## config.mk

```make
export PLATFORM = asap7
export DESIGN_NAME = seg_scan_ctrl_flat
export DESIGN_NICKNAME = d
export VERILOG_FILES = /design/src/rtl/seg_scan_pkg.sv /design/src/rtl/seg_scan_if.sv /design/src/rtl/scan_tick_counter.sv /design/src/rtl/seg_scan_ctrl.sv /design/src/flat_wrapper.sv
export SDC_FILE = /design/constraint.sdc
export NUM_CORES = 1
export LEC_CHECK = 0
export BUFFER_PORTS_ARGS = -buffer_cell BUFx3_ASAP7_75t_R
export CORE_AREA = 1 1 9.4 9.6
export CORNER = BC
export CTS_CLUSTER_SIZE = 25
export DETAILED_ROUTE_END_ITERATION = 10
export DIE_AREA = 0 0 10.4 10.6
export HOLD_SLACK_MARGIN = 8.0
export PLACE_DENSITY = 0.79
export SKIP_CTS_REPAIR_TIMING = 1
export SLEW_MARGIN = 20
export SYNTH_ARGS = -nofsm -noshare
export SYNTH_HDL_FRONTEND = slang
export SYNTH_SLANG_ARGS = --single-unit
```

## constraint.sdc

```tcl
# times in ps, capacitances in fF
create_clock -name clk -period 335 [get_ports clk]
set_clock_uncertainty 15 [all_clocks]
set_input_delay 0 -clock clk [delete_from_list [all_inputs] [get_ports clk]]
set_output_delay 0 -clock clk [all_outputs]
set_load 1 [all_outputs]
```

## src/rtl/seg_scan_pkg.sv

```systemverilog
// Shared types and constants for the seven-segment scan controller.
// Holds the scan FSM state encoding, code width and default blank code.
package seg_scan_pkg;

    localparam int CODE_W = 4;

    localparam logic [CODE_W-1:0] DEF_BLANK_CODE = 4'hF;

    typedef enum logic [1:0] {
        S_OFF,
        S_DRIVE,
        S_GUARD
    } scan_state_t;

endpackage

```

## src/rtl/seg_scan_if.sv

```systemverilog
// Host-side write/commit bus of the scan controller.
// Ports: wr_en, wr_idx, wr_code, commit_req (host->ctrl); commit_pending (ctrl->host).
interface seg_scan_if
    import seg_scan_pkg::*;
#(
    parameter int NUM_DIGITS = 4
);

    logic                          wr_en;
    logic [$clog2(NUM_DIGITS)-1:0] wr_idx;
    logic [CODE_W-1:0]             wr_code;
    logic                          commit_req;
    logic                          commit_pending;

    modport master (
        output wr_en,
        output wr_idx,
        output wr_code,
        output commit_req,
        input  commit_pending
    );

    modport slave (
        input  wr_en,
        input  wr_idx,
        input  wr_code,
        input  commit_req,
        output commit_pending
    );

endinterface

```

## src/rtl/scan_tick_counter.sv

```systemverilog
// Loadable down-counter with terminal-count flag, shared by drive and guard phases.
// Ports: clk, rst_n, i_load, i_load_val, i_dec in; o_tc (count == 0) out.
module scan_tick_counter #(
    parameter int W = 4
) (
    input  logic         clk,
    input  logic         rst_n,
    input  logic         i_load,
    input  logic [W-1:0] i_load_val,
    input  logic         i_dec,
    output logic         o_tc
);

    logic [W-1:0] r_cnt;

    always_ff @(posedge clk or negedge rst_n) begin
        if (!rst_n) begin
            r_cnt <= '0;
        end else if (i_load) begin
            r_cnt <= i_load_val;
        end else if (i_dec && r_cnt != '0) begin
            r_cnt <= r_cnt - W'(1);
        end
    end

    assign o_tc = (r_cnt == '0);

endmodule

```

## src/rtl/seg_scan_ctrl.sv

```systemverilog
// Time-multiplexed seven-segment scan controller with double-buffered codes.
// Ports: clk, rst_n, enable in; bus (write/commit, slave); dec_code, digit_sel, frame_tick out.
module seg_scan_ctrl
    import seg_scan_pkg::*;
#(
    parameter int                NUM_DIGITS   = 4,
    parameter int                SCAN_DIV     = 1000,
    parameter int                GUARD_CYCLES = 2,
    parameter logic [CODE_W-1:0] BLANK_CODE   = DEF_BLANK_CODE
) (
    input  logic                  clk,
    input  logic                  rst_n,
    input  logic                  enable,
    seg_scan_if.slave             bus,
    output logic [CODE_W-1:0]     dec_code,
    output logic [NUM_DIGITS-1:0] digit_sel,
    output logic                  frame_tick
);

    localparam int IDX_W = $clog2(NUM_DIGITS);
    localparam int CNT_MAX =
        (SCAN_DIV > GUARD_CYCLES) ? SCAN_DIV : GUARD_CYCLES;
    localparam int CNT_W = $clog2(CNT_MAX + 1);

    localparam logic [CNT_W-1:0] DRV_LD = CNT_W'(SCAN_DIV - 1);
    localparam logic [CNT_W-1:0] GRD_LD =
        CNT_W'((GUARD_CYCLES > 0) ? GUARD_CYCLES - 1 : 0);
    localparam logic [IDX_W-1:0] LAST_IDX = IDX_W'(NUM_DIGITS - 1);

    scan_state_t r_state;
    scan_state_t w_state_nxt;

    logic [IDX_W-1:0] r_idx;
    logic [IDX_W-1:0] w_idx_nxt;
    logic [IDX_W-1:0] w_idx_inc;
    logic             w_last;

    logic             w_cnt_load;
    logic             w_cnt_dec;
    logic             w_cnt_tc;
    logic [CNT_W-1:0] w_cnt_ld_val;

    logic w_wrap;
    logic w_swap;
    logic w_wr_ok;
    logic r_pending;

    logic [CODE_W-1:0] r_shadow [NUM_DIGITS];
    logic [CODE_W-1:0] r_active [NUM_DIGITS];
    logic [CODE_W-1:0] w_code_nxt;

    logic [NUM_DIGITS-1:0] r_digit_sel;
    logic [CODE_W-1:0]     r_dec_code;
    logic                  r_frame_tick;

    assign w_last    = (r_idx == LAST_IDX);
    assign w_idx_inc = w_last ? '0 : r_idx + IDX_W'(1);

    scan_tick_counter #(
        .W (CNT_W)
    ) u_cnt (
        .clk        (clk),
        .rst_n      (rst_n),
        .i_load     (w_cnt_load),
        .i_load_val (w_cnt_ld_val),
        .i_dec      (w_cnt_dec),
        .o_tc       (w_cnt_tc)
    );

    always_ff @(posedge clk or negedge rst_n) begin
        if (!rst_n) begin
            r_state <= S_OFF;
            r_idx   <= '0;
        end else begin
            r_state <= w_state_nxt;
            r_idx   <= w_idx_nxt;
        end
    end

    always_comb begin
        w_state_nxt  = r_state;
        w_idx_nxt    = r_idx;
        w_cnt_load   = 1'b0;
        w_cnt_ld_val = '0;
        w_cnt_dec    = 1'b0;
        w_wrap       = 1'b0;
        if (!enable) begin
            w_state_nxt = S_OFF;
            w_idx_nxt   = '0;
            w_cnt_load  = 1'b1;
        end else begin
            unique case (r_state)
                S_OFF: begin
                    w_state_nxt  = S_DRIVE;
                    w_idx_nxt    = '0;
                    w_cnt_load   = 1'b1;
                    w_cnt_ld_val = DRV_LD;
                end
                S_DRIVE: begin
                    w_cnt_dec = 1'b1;
                    if (w_cnt_tc) begin
                        w_cnt_load = 1'b1;
                        if (GUARD_CYCLES == 0) begin
                            w_idx_nxt    = w_idx_inc;
                            w_cnt_ld_val = DRV_LD;
                            w_wrap       = w_last;
                        end else begin
                            w_state_nxt  = S_GUARD;
                            w_cnt_ld_val = GRD_LD;
                        end
                    end
                end
                S_GUARD: begin
                    w_cnt_dec = 1'b1;
                    if (w_cnt_tc) begin
                        w_state_nxt  = S_DRIVE;
                        w_idx_nxt    = w_idx_inc;
                        w_cnt_load   = 1'b1;
                        w_cnt_ld_val = DRV_LD;
                        w_wrap       = w_last;
                    end
                end
                default: begin
                    w_state_nxt = S_OFF;
                    w_idx_nxt   = '0;
                    w_cnt_load  = 1'b1;
                end
            endcase
        end
    end

    // When dark, every edge is a boundary but only an already
    // registered request is honoured; while scanning, a request
    // landing on the wrap edge is satisfied by that same swap.
    assign w_swap = (!enable || r_state == S_OFF)
                  ? r_pending
                  : (w_wrap && (r_pending || bus.commit_req));

    assign w_wr_ok = bus.wr_en &&
        ({1'b0, bus.wr_idx} < (IDX_W + 1)'(NUM_DIGITS));

    always_ff @(posedge clk or negedge rst_n) begin
        if (!rst_n) begin
            r_pending <= 1'b0;
        end else if (w_swap) begin
            r_pending <= 1'b0;
        end else if (bus.commit_req) begin
            r_pending <= 1'b1;
        end
    end

    // Swap reads shadow before this edge's write lands.
    always_ff @(posedge clk or negedge rst_n) begin
        if (!rst_n) begin
            for (int i = 0; i < NUM_DIGITS; i++) begin
                r_shadow[i] <= BLANK_CODE;
                r_active[i] <= BLANK_CODE;
            end
        end else begin
            if (w_swap) begin
                for (int i = 0; i < NUM_DIGITS; i++) begin
                    r_active[i] <= r_shadow[i];
                end
            end
            if (w_wr_ok) begin
                r_shadow[bus.wr_idx] <= bus.wr_code;
            end
        end
    end

    // Outputs are registered from next-state values so the lit
    // digit and its code change together, including on a swap.
    always_comb begin
        w_code_nxt = BLANK_CODE;
        if (w_state_nxt == S_DRIVE) begin
            w_code_nxt = w_swap ? r_shadow[w_idx_nxt]
                                : r_active[w_idx_nxt];
        end
    end

    always_ff @(posedge clk or negedge rst_n) begin
        if (!rst_n) begin
            r_digit_sel  <= '1;
            r_dec_code   <= BLANK_CODE;
            r_frame_tick <= 1'b0;
        end else begin
            r_digit_sel  <= (w_state_nxt == S_DRIVE)
                          ? ~(NUM_DIGITS'(1) << w_idx_nxt)
                          : '1;
            r_dec_code   <= w_code_nxt;
            r_frame_tick <= w_wrap;
        end
    end

    assign digit_sel          = r_digit_sel;
    assign dec_code           = r_dec_code;
    assign frame_tick         = r_frame_tick;
    assign bus.commit_pending = r_pending;

endmodule

```

## src/flat_wrapper.sv

```systemverilog
// flat-port wrapper written by rule: the top's interface ports become plain ports
module seg_scan_ctrl_flat import seg_scan_pkg::*;
#(
    parameter int                NUM_DIGITS   = 4,
    parameter int                SCAN_DIV     = 1000,
    parameter int                GUARD_CYCLES = 2,
    parameter logic [CODE_W-1:0] BLANK_CODE   = DEF_BLANK_CODE
)
  (clk, rst_n, enable, dec_code, digit_sel, frame_tick, bus_wr_en, bus_wr_idx, bus_wr_code, bus_commit_req, bus_commit_pending);
  seg_scan_if #(.NUM_DIGITS(NUM_DIGITS)) bus_i ();
  input  logic clk;
  input  logic rst_n;
  input  logic enable;
  output logic [CODE_W-1:0] dec_code;
  output logic [NUM_DIGITS-1:0] digit_sel;
  output logic frame_tick;
  input wire logic [$bits(bus_i.wr_en)-1:0] bus_wr_en;
  input wire logic [$bits(bus_i.wr_idx)-1:0] bus_wr_idx;
  input wire logic [$bits(bus_i.wr_code)-1:0] bus_wr_code;
  input wire logic [$bits(bus_i.commit_req)-1:0] bus_commit_req;
  output wire logic [$bits(bus_i.commit_pending)-1:0] bus_commit_pending;
  assign bus_i.wr_en = bus_wr_en;
  assign bus_i.wr_idx = bus_wr_idx;
  assign bus_i.wr_code = bus_wr_code;
  assign bus_i.commit_req = bus_commit_req;
  assign bus_commit_pending = bus_i.commit_pending;
  seg_scan_ctrl #(.NUM_DIGITS(NUM_DIGITS), .SCAN_DIV(SCAN_DIV), .GUARD_CYCLES(GUARD_CYCLES), .BLANK_CODE(BLANK_CODE)) u_core (.clk(clk), .rst_n(rst_n), .enable(enable), .bus(bus_i), .dec_code(dec_code), .digit_sel(digit_sel), .frame_tick(frame_tick));
endmodule
```

==> metrics.md, run 1 <==
| Metric | Value |
|---|---|
| I/O pin count | `21` |
| Reg-to-Reg Start | `u_core.u_cnt.r_cnt[0]$_DFF_PN0_` |
| Worst slew margin | `between 30% and 40%` |
| Die W | `10.40 um` |
| Final antenna-violating net count | `0` |
| Post-DP HPWL | `450.6 um` |
| Wl on M2 | `about 240 um` |
| CP arrival | `~300 ps` |
| PnR worst setup slack | `roughly 50 ps` |
| Starting Density | `between 50% and 60%` |
| Slowest CP cell | `DFFASRHQNx1` |
| CTS buffer count | `5` |
| Die height | `about 11 um` |
| Clock transition at path regs | `approximately 34 ps` |
| Max Slew Vio Count | `0` |
| Root buf cell | `BUFx2` |
| Wire per inst | `1.518 um` |
| Placed cell count | `388` |
| Final Hold Viols | `0` |
| Most frequent CP cell | `AO31x2` |
| Gpl congestion | `about 0.56` |
| CP Max Fanout | `15` |
| I/O Buffers | `20` |
| Yosys reg bits | `56` |
| Gate Count Post-Synth | `approximately 260` |
| WL M3 | `between 300 and 400 um` |
| CP peak stage delay | `around 59 ps` |
| Finished Cell Area | `50.39 sq um` |
| Worst-Skew Late Latency | `~44 ps` |
| Cell Chain, Critical Path | `AND4x1, AND3x1, AO31x2, AO31x2, AO221x1, AO21x2` |
| Leak | `roughly 24 nW` |
| Mapped Area | `roughly 40 sq um` |
| DR pass1 iterations | `4` |
| Area contributors post-synth | `DFFASRHQNx1 (52%), OA21x2 (5.8%), NAND2x1 (4.5%), AO21x1 (4.1%), INVx1 (3.7%)` |
| Netlist cell types | `29` |
| Worst vdd ir | `about 0.0037 V` |
| Final Non-Filler Cells | `452` |
| Pre-CTS WS | `roughly 57 ps` |
| Longest Clk Path Bufs | `2` |
| Total power | `roughly 0.71 mW` |
| Dominant synthesized flop cell | `DFFASRHQNx1` |
| Global route overflow | `0` |
| CTS tree | `built` |
| Fmax | `~3500 MHz` |
| Outcome | `finished clean` |
| Area growth, synth to finish | `23.91%` |
| Unrepaired setup endpoints after global routing | `false` |
| Final Net Count | `400` |
| Final setup violation count | `0` |
| Setup_tns | `0 ps` |
| Via count | `around 2,700` |
| Share of layout cells above drive strength 1 | `approximately two fifths` |
| R2R setup slack | `around 50 ps` |
| Tmin final | `roughly 290 ps` |
| Synth warnings | `1` |
| Yosys top cell area share | `52.21%` |
| All-Layer GR Usage | `around 7.2%` |
| DR DRC count | `0` |
| Vias in the first global route | `2,397` |
| Maximum number of pins on one net before global-route repair | `57` |
| Critical Path Start | `u_core.u_cnt.r_cnt[0]$_DFF_PN0_` |
| DR iter-0 viols | `45` |
| Htree depth | `2` |
| Synth async-reset ratio | `between 90% and 100%` |
| Syn Area/Cell | `0.1546 sq um` |
| Hold crit path type | `in2async` |
| Antenna Cells | `0` |
| Placed cell areas | `approximately 46 sq um` |
| Required @ worst endpoint | `roughly 350 ps` |
| Die area | `110.2 sq um` |
| Setup crit end kind | `flop` |
| R2R Path End | `u_core.dec_code[3]$_DFF_PN1_` |
| Row Count | `31` |
| First-pass GRT wire length | `about 1.0 mm` |
| Sequential fraction of the synthesis area | `between 50% and 60%` |
| M4 routed WL | `45 um` |
| Most common cell after layout, fill and taps aside | `BUFx2` |
| R2R depth | `6` |
| Crit Path Class | `reg2reg` |
| Synth area leader | `DFFASRHQNx1` |
| Total of max-cap violations | `0` |
| Sink Count | `56` |
| Via-to-Cell Ratio | `roughly 6.1` |
| Startpoint types | `flop` |
| Power per Cell Area | `between 10,000 and 15,000 nW/um^2` |
| Tcrit/Tclk final | `~85%` |
| Core box area | `around 70 sq um` |
| DRT Wirelength | `686 um` |
| Commonest non-fill, non-tap cells in the layout | `BUFx2 (62), DFFASRHQNx1 (56), TIEHIx1 (56)` |
| Worst-margin pin slew | `around 220 ps` |
worst max-delay path: cells and delay by family (launching register included):
| kind | cells | cell delay [ps] |
|---|---|---|
| AOI/OAI and AO/OA | 4 | 100 |
| and+or+nand+nor | 2 | 93 |
| DFF | 1 | 59 |
flip-flops by register name (all words and copies together) (netlist names):
signal	flops
u_core.frame_tick	1
u_core.r_state	2
u_core.dec_code	4
u_core.r_shadow	16
u_core.bus.commit_pending	1
u_core.digit_sel	4
u_core.r_active	16
u_core.r_idx	2
u_core.u_cnt.r_cnt	10
Yosys cell counts (all sizes together), types with 6 or more instances:
cell,count
AND2,13
AND3,10
AO21,23
AOI21,8
BUF,15
DFFASRHQN,56
INV,34
NAND2,21
NOR2,14
OA21,23
OA211,6
OR3,6
worst max path at each step:
stage,end,slack (ps),depth (start not counted)
global route,u_core.dec_code[3]$_DFF_PN1_,43,6
global placement,u_core.dec_code[2]$_DFF_PN1_,62,6
detailed placement,u_core.dec_code[3]$_DFF_PN1_,57,6
finish,u_core.dec_code[3]$_DFF_PN1_,50,6
floorplan,u_core.dec_code[2]$_DFF_PN1_,89,9
CTS,u_core.r_active[12]$_DFFE_PN1P_,52,6
cell families (layout without fill, tap and decap cells):
logic type	count (synthesis)	count (layout)	synth area share, %
AO/OA/AOI/OAI	76	76	21.48
flip-flops	56	56	52.21
adder cells (fa/ha/maj)	1	1	0.3227
other	1	56	0.1076
XOR/XNOR	5	5	1.972
AND/OR/NAND/NOR	75	75	17.00
buffers and inverters	49	121	6.920
power by group:
group | internal, mW | switching (mW) | leakage [nW]
Sequential | 0.304 | 0.0363 | 6.61
Combinational | 0.131 | 0.113 | 16.9
Clock | 0.0465 | 0.0768 | 0.538
through the flow:
step | hold slack [ps] | util [%]
floorplan | -40.79 | -
global placement | 1.422 | 65.04
detailed placement | 1.901 | 65.04
CTS | -47.99 | 66.10
global route | 11.84 | 71.93
finish | 9.161 | 71.93
routing by layer:
metal,part of all wire [%],track usage [%]
M5,2.3,2.232
M2,35,14.92
M6,0,0
M4,6.6,2.032
M7,0,0
M3,56,16.04
layout make-up:
cell class	count	area, sq um
inverter	34	1.487
multi-input combinational	157	16.58
timing repair buffer	79	6.094
clock inverter	1	0.07290
tap	62	1.808
sequential	56	21.23
tie	56	2.449
fill	341	19.67
clock buffer	7	0.6707
Note: power is estimated with default switching activity, not from simulation.
==> inputs of run 2 (changes only) <==
--- a/config.mk
+++ b/config.mk
@@ -6,15 +6,15 @@
 export NUM_CORES = 1
 export LEC_CHECK = 0
 export BUFFER_PORTS_ARGS = -buffer_cell BUFx3_ASAP7_75t_R
-export CORE_AREA = 1 1 9.4 9.6
+export CAP_MARGIN = 0
+export CORE_AREA = 1 1 9.8 10
 export CORNER = BC
 export CTS_CLUSTER_SIZE = 25
 export DETAILED_ROUTE_END_ITERATION = 10
-export DIE_AREA = 0 0 10.4 10.6
+export DIE_AREA = 0 0 10.8 11
 export HOLD_SLACK_MARGIN = 8.0
-export PLACE_DENSITY = 0.79
+export PLACE_DENSITY = 0.76
 export SKIP_CTS_REPAIR_TIMING = 1
-export SLEW_MARGIN = 20
 export SYNTH_ARGS = -nofsm -noshare
 export SYNTH_HDL_FRONTEND = slang
 export SYNTH_SLANG_ARGS = --single-unit
==> constraint.sdc (replaced) <==
# times in ps, capacitances in fF
create_clock -name clk -period 230 [get_ports clk]
set_clock_uncertainty 15 [all_clocks]
set_input_delay 0 -clock clk [delete_from_list [all_inputs] [get_ports clk]]
set_output_delay 0 -clock clk [all_outputs]
set_load 1 [all_outputs]
==> run 2 against run 1 <==
- final cell count up 4.6%
- first-iteration DRC count rose by 60%
- via count rose by 2.6%
- sequential power increased by 45%
- setup slack worse by 43 ps
- combinational power is 55% higher
- wire length increased by 1.9%
- power up 47%
- clock-buffer cell count unchanged
- largest cell class unchanged
- highest routed layer unchanged
==> metrics.md, run 2 (synthesis results as in run 1) <==
| Metric | Value |
|---|---|
| Commonest non-fill, non-tap cells in the layout | `BUFx2 (62), DFFASRHQNx1 (56), TIEHIx1 (56)` |
| Tcrit/Tclk final | `a little over nine tenths` |
| DR DRC count | `0` |
| Unrepaired setup endpoints after global routing | `false` |
| Total power | `1.041 mW` |
| Die area | `~120 sq um` |
| CP Max Fanout | `6` |
| Power per Cell Area | `19,950 nW/um^2` |
| Core box area | `slightly below 80 sq um` |
| PnR worst setup slack | `between 6 and 7 ps` |
| Final design utilization | `between 60% and 70%` |
| Setup_tns | `0 ps` |
| Gpl congestion | `between 0.5 and 0.6` |
| M4 routed WL | `about 42 um` |
| Startpoint types | `flop` |
| Critical Path Start | `u_core.u_cnt.r_cnt[7]$_DFF_PN0_` |
| Total of max-cap violations | `0` |
| Final hold slack | `10.77 ps` |
| First-pass GRT wire length | `about 1.1 mm` |
| Most common cell after layout, fill and taps aside | `BUFx2` |
| Finished Cell Area | `roughly 52 sq um` |
| Maximum number of pins on one net before global-route repair | `57` |
| Share of layout cells above drive strength 1 | `around two fifths` |
| Reg-to-Reg Start | `u_core.u_cnt.r_cnt[7]$_DFF_PN0_` |
| DRT Wirelength | `about 700 um` |
| CP peak stage delay | `49 ps` |
| Final antenna-violating net count | `0` |
| Wire per inst | `roughly 1.5 um` |
| CP arrival | `about 240 ps` |
| WL M3 | `391 um` |
| Global route overflow | `0` |
| Post-DP HPWL | `around 460 um` |
| Antenna Cells | `0` |
| Largest regs | `u_core.r_active: 16 flops, u_core.r_shadow: 16 flops, u_core.u_cnt.r_cnt: 10 flops` |
| Setup crit end kind | `flop` |
| Via-to-Cell Ratio | `between 5 and 6` |
| Outcome | `finished clean` |
| CTS tree | `built` |
| Root buf cell | `BUFx2` |
| Worst-margin pin slew | `between 200 and 250 ps` |
| Vias in the first global route | `2,351` |
| Starting Density | `between 50% and 60%` |
| Die W | `between 10 and 15 um` |
| Longest Clk Path Bufs | `2` |
| Buf/Inv on CP | `1` |
| Highest routing layer actually used | `M5` |
| I/O pin count | `21` |
| Max Slew Vio Count | `0` |
| Row Count | `33` |
| Tmin final | `roughly 220 ps` |
| Final setup violation count | `0` |
| Fmax | `between 4000 and 5000 MHz` |
| Leak | `around 26 nW` |
| Slowest CP cell | `DFFASRHQNx1` |
| Pre-CTS WS | `between 2 and 3 ps` |
| Crit Path Class | `reg2reg` |
| All-Layer GR Usage | `6.833%` |
| Required @ worst endpoint | `between 200 and 250 ps` |
| Die height | `11 um` |
| Hold crit path type | `in2reg` |
| CTS buffer count | `5` |
| Placed cell areas | `47.24 sq um` |
| Cell Chain, Critical Path | `AND4x1, AND3x2, AND3x4, AOI221x1, BUFx6f, OAI21x1, OA21x2` |
| Worst-Skew Late Latency | `approximately 42 ps` |
| DR pass1 iterations | `3` |
| DR iter-0 viols | `between 70 and 80` |
| Worst vdd ir | `approximately 0.0056 V` |
| Via count | `2,812` |
| Area growth, synth to finish | `28.29%` |
| Sink Count | `56` |
| Clock transition at path regs | `32 ps` |
| Final Net Count | `approximately 420` |
| Final Non-Filler Cells | `around 470` |
| Hold_sp | `enable` |
| Kind of cell adding the most delay to the critical path | `simple AND/OR/NAND/NOR gates` |
| I/O Buffers | `20` |
| Final Hold Viols | `0` |
| Worst slew margin | `approximately 30%` |
| Wl on M2 | `249 um` |
| Placed cell count | `roughly 410` |
| Htree depth | `2` |
[run 2: cell types whose count changed in the layout (fill, tap and decap cells not counted), sizes merged]
cell | before | now
INV | 35 | 34
BUF | 86 | 104
[run 2: cell type report]
cell class / count / area, sq um
repair buffers: 97 / 7.786
clock buffers: 7 / 0.6707
inverters: 34 / 1.487
multi-input cells: 157 / 16.62
tie cells: 56 / 2.449
well taps: 66 / 1.925
flip-flops and latches: 56 / 21.23
fillers: 385 / 25.78
[run 2: where the power goes]
part / internal, mW / switching, mW / total, mW
Clock: 0.0649 / 0.107 / 0.172
Sequential: 0.442 / 0.0492 / 0.492
Combinational: 0.206 / 0.171 / 0.377
Total: 0.713 / 0.327 / 1.04
[run 2: tightest hold or removal path, stage by stage]
cell	delay, ps
BUFx2	11
BUFx2	12
BUFx2	12
BUFx3	13
BUFx2	19
OA21x2	15
[run 2: path summary, 6_finish.rpt]
kind,end,slack (ps),cells after the start
worst max-delay path,u_core.r_active[15]$_DFFE_PN1P_,7,7
worst min-delay path,u_core.r_state[1]$_DFF_PN0_,11,6
worst max register to register,u_core.r_active[15]$_DFFE_PN1P_,7,7
worst min register to register,u_core.r_active[8]$_DFFE_PN1P_,27,1
max in group asynchronous,u_core.r_active[10]$_DFFE_PN1P_,109,3
min in group asynchronous,u_core.u_cnt.r_cnt[9]$_DFF_PN0_,14,3
[run 2: per-layer routing]
metal | track usage (%) | up-vias
M7 | 0 | -
M6 | 0 | 0
M5 | 1.330 | 0
M4 | 2.207 | 20
M3 | 14.80 | 123
M2 | 14.88 | 1571
M1 | - | 1098
==> inputs of run 3 (changes only) <==
--- a/config.mk
+++ b/config.mk
@@ -5,15 +5,16 @@
 export SDC_FILE = /design/constraint.sdc
 export NUM_CORES = 1
 export LEC_CHECK = 0
-export BUFFER_PORTS_ARGS = -buffer_cell BUFx3_ASAP7_75t_R
 export CAP_MARGIN = 0
-export CORE_AREA = 1 1 9.8 10
+export CORE_AREA = 1 1 9.5 9.7
 export CORNER = BC
+export CTS_BUF_LIST = BUFx2_ASAP7_75t_R BUFx4_ASAP7_75t_R BUFx8_ASAP7_75t_R
 export CTS_CLUSTER_SIZE = 25
 export DETAILED_ROUTE_END_ITERATION = 10
-export DIE_AREA = 0 0 10.8 11
+export DIE_AREA = 0 0 10.5 10.7
+export DONT_BUFFER_PORTS = 1
 export HOLD_SLACK_MARGIN = 8.0
-export PLACE_DENSITY = 0.76
+export PLACE_DENSITY = 0.78
 export SKIP_CTS_REPAIR_TIMING = 1
 export SYNTH_ARGS = -nofsm -noshare
 export SYNTH_HDL_FRONTEND = slang
==> run 3 against run 2 <==
- critical endpoint is now u_core.dec_code[0]$_DFF_PN1_
- utilization up 6.1 points
- final area is 1.3% lower
- sequential power about the same
- power is 1.4% lower
- register-to-register slack about the same
- combinational power fell by 1%
- largest cell class unchanged
- non-clock buffer count down 4
==> metrics.md, run 3 (synthesis results as in run 1) <==
| Metric | Value |
|---|---|
| Outcome | `finished clean` |
| All-Layer GR Usage | `under 10%` |
| Maximum number of pins on one net before global-route repair | `57` |
| I/O Buffers | `0` |
| Setup crit end kind | `flop` |
| Sink Count | `56` |
| Antenna Cells | `0` |
| Switch share | `between 30% and 40%` |
| DR iter-0 viols | `between 70 and 80` |
| Root buf cell | `BUFx2` |
| CP arrival | `approximately 240 ps` |
| DR pass1 iterations | `5` |
| Crit Path Class | `reg2reg` |
| Startpoint types | `flop` |
| Buf/Inv on CP | `0` |
| Worst-Skew Late Latency | `between 40 and 50 ps` |
| Wl on M2 | `258 um` |
| Vias in the first global route | `~2,100` |
| DR DRC count | `0` |
| Tmin final | `approximately 220 ps` |
| Worst slew margin | `46.27%` |
| Row Count | `31` |
| NetSw | `0.3405 mW` |
| Fmax | `around 4500 MHz` |
| Hold crit path type | `in2async` |
| R2R Path End | `u_core.dec_code[0]$_DFF_PN1_` |
| Core box area | `70.51 sq um` |
| Unrepaired setup endpoints after global routing | `false` |
| Pre-CTS WS | `between 1.5 and 2 ps` |
| I/O pin count | `21` |
| Reg-to-Reg Start | `u_core.r_state[1]$_DFF_PN0_` |
| Most frequent CP cell | `AO21x2` |
| DRT Wirelength | `719 um` |
| CP peak stage delay | `about 58 ps` |
| Required @ worst endpoint | `roughly 250 ps` |
| Largest regs | `u_core.r_active: 16 flops, u_core.r_shadow: 16 flops, u_core.u_cnt.r_cnt: 10 flops` |
| CTS tree | `built` |
| Starting Density | `roughly 58%` |
| Comb power frac | `around 36%` |
| # fillers | `between 300 and 400` |
| Worst vdd ir | `around 0.0047 V` |
| M4 routed WL | `roughly 64 um` |
| Gpl congestion | `between 0.5 and 0.6` |
| Worst-margin pin slew | `between 150 and 200 ps` |
| Post-DP HPWL | `457.7 um` |
| First-pass GRT wire length | `986 um` |
| Leak | `around 25 nW` |
| Internal power | `around 0.69 mW` |
| Wire per inst | `1.543 um` |
| Global route overflow | `0` |
| Tcrit/Tclk final | `a little over nine tenths` |
| Final design utilization | `between 70% and 80%` |
| Final setup violation count | `0` |
| Final antenna-violating net count | `0` |
| Most common cell after layout, fill and taps aside | `BUFx2` |
| PnR worst setup slack | `approximately 6.3 ps` |
| Reg power frac | `approximately half` |
| Power per Cell Area | `~20,000 nW/um^2` |
| Via-to-Cell Ratio | `between 6 and 7` |
| Clock share of power | `between 10% and 20%` |
| Via count | `about 2,800` |
| Final Net Count | `slightly above 400` |
| CTS buffer count | `5` |
| Critical Path Start | `u_core.r_state[1]$_DFF_PN0_` |
| Max Slew Vio Count | `0` |
| Die W | `~11 um` |
| Htree depth | `2` |
| Slowest CP cell | `DFFASRHQNx1` |
| Total of max-cap violations | `0` |
| Longest Clk Path Bufs | `2` |
| CP Max Fanout | `5` |
| Commonest non-fill, non-tap cells in the layout | `BUFx2 (79), DFFASRHQNx1 (56), TIEHIx1 (56)` |
| Setup_tns | `0 ps` |
| Final Hold Viols | `0` |
| R2R depth | `6` |
| Setup crit end | `u_core.dec_code[0]$_DFF_PN1_` |
| R2R setup slack | `around 6.3 ps` |
| Kind of cell adding the most delay to the critical path | `flip-flops` |
| WL M3 | `between 300 and 400 um` |
| Die height | `~11 um` |
| Crit path depth | `6` |
| Cell Chain, Critical Path | `XOR2x2, AND2x2, AND5x1, AO21x2, AO221x1, AO21x2` |
| Share of layout cells above drive strength 1 | `between 40 and 50%` |
| Area growth, synth to finish | `26.67%` |
| Clock transition at path regs | `between 40 and 50 ps` |
| Highest routing layer actually used | `M5` |
| Die area | `around 110 sq um` |
[run 3: cell types whose count changed in the layout (fill, tap and decap cells not counted), sizes merged]
cell	change
BUF	-5
INV	+2
[run 3: power groups by stage]
stage / sequential (mW) / combinational [mW] / clock [mW]
finish: 0.493 / 0.372 / 0.160
global route: 0.498 / 0.389 / 0.170
floorplan: 0.498 / 0.284 / 0
CTS: 0.493 / 0.313 / 0.160
global placement: 0.501 / 0.308 / 0
detailed placement: 0.503 / 0.312 / 0
[run 3: area by class of cell]
cell class	instances	area [sq um]	area share, %
flip-flops and latches	56	21.23	41.21
multi-input cells	157	16.72	32.47
repair buffers	93	7.188	13.95
tie cells	56	2.449	4.755
well taps	62	1.808	3.510
inverters	34	1.487	2.887
clock buffers	6	0.4374	0.8491
clock inverters	2	0.1895	0.3680
[run 3: worst min path at each step]
stage | start | to | slack, ps | cells past startpoint
2_1_floorplan | rst_n | u_core.dec_code[0]$_DFF_PN1_ | -41 | 0
3_3_place_gp | rst_n | u_core.r_shadow[4]$_DFFE_PN1P_ | -30 | 0
3_5_place_dp | rst_n | u_core.r_shadow[4]$_DFFE_PN1P_ | -32 | 0
4_1_cts | rst_n | u_core.r_shadow[4]$_DFFE_PN1P_ | -84 | 0
5_1_grt | rst_n | u_core.r_shadow[4]$_DFFE_PN1P_ | 9 | 3
6_report | rst_n | u_core.r_shadow[4]$_DFFE_PN1P_ | 5 | 3
[run 3: worst reg2reg max path, stage delays in order (launching register included)]
cell	delay [ps]
DFFASRHQNx1	58
XOR2x2	32
AND2x2	20
AND5x1	31
AO21x2	18
AO221x1	21
AO21x2	16
[run 3: layer usage]
metal | up-vias | track usage (%)
M3 | 173 | 13.58
M1 | 1091 | -
M2 | 1562 | 15.36
M4 | 17 | 2.164
M7 | - | 0
M6 | 0 | 0
M5 | 0 | 2.486
[run 3: through the flow]
step / area [sq um] / hold slack [ps] / instances / total power [mW]
CTS: 45.65 / -83.61 / 389 / 0.9665
finish: 51.51 / 4.593 / 466 / 1.026
global placement: 45.02 / -30.00 / 381 / 0.8095
global route: 51.51 / 9.125 / 466 / 1.057
floorplan: 43.08 / -40.79 / 318 / 0.7818
detailed placement: 45.02 / -31.51 / 381 / 0.8153
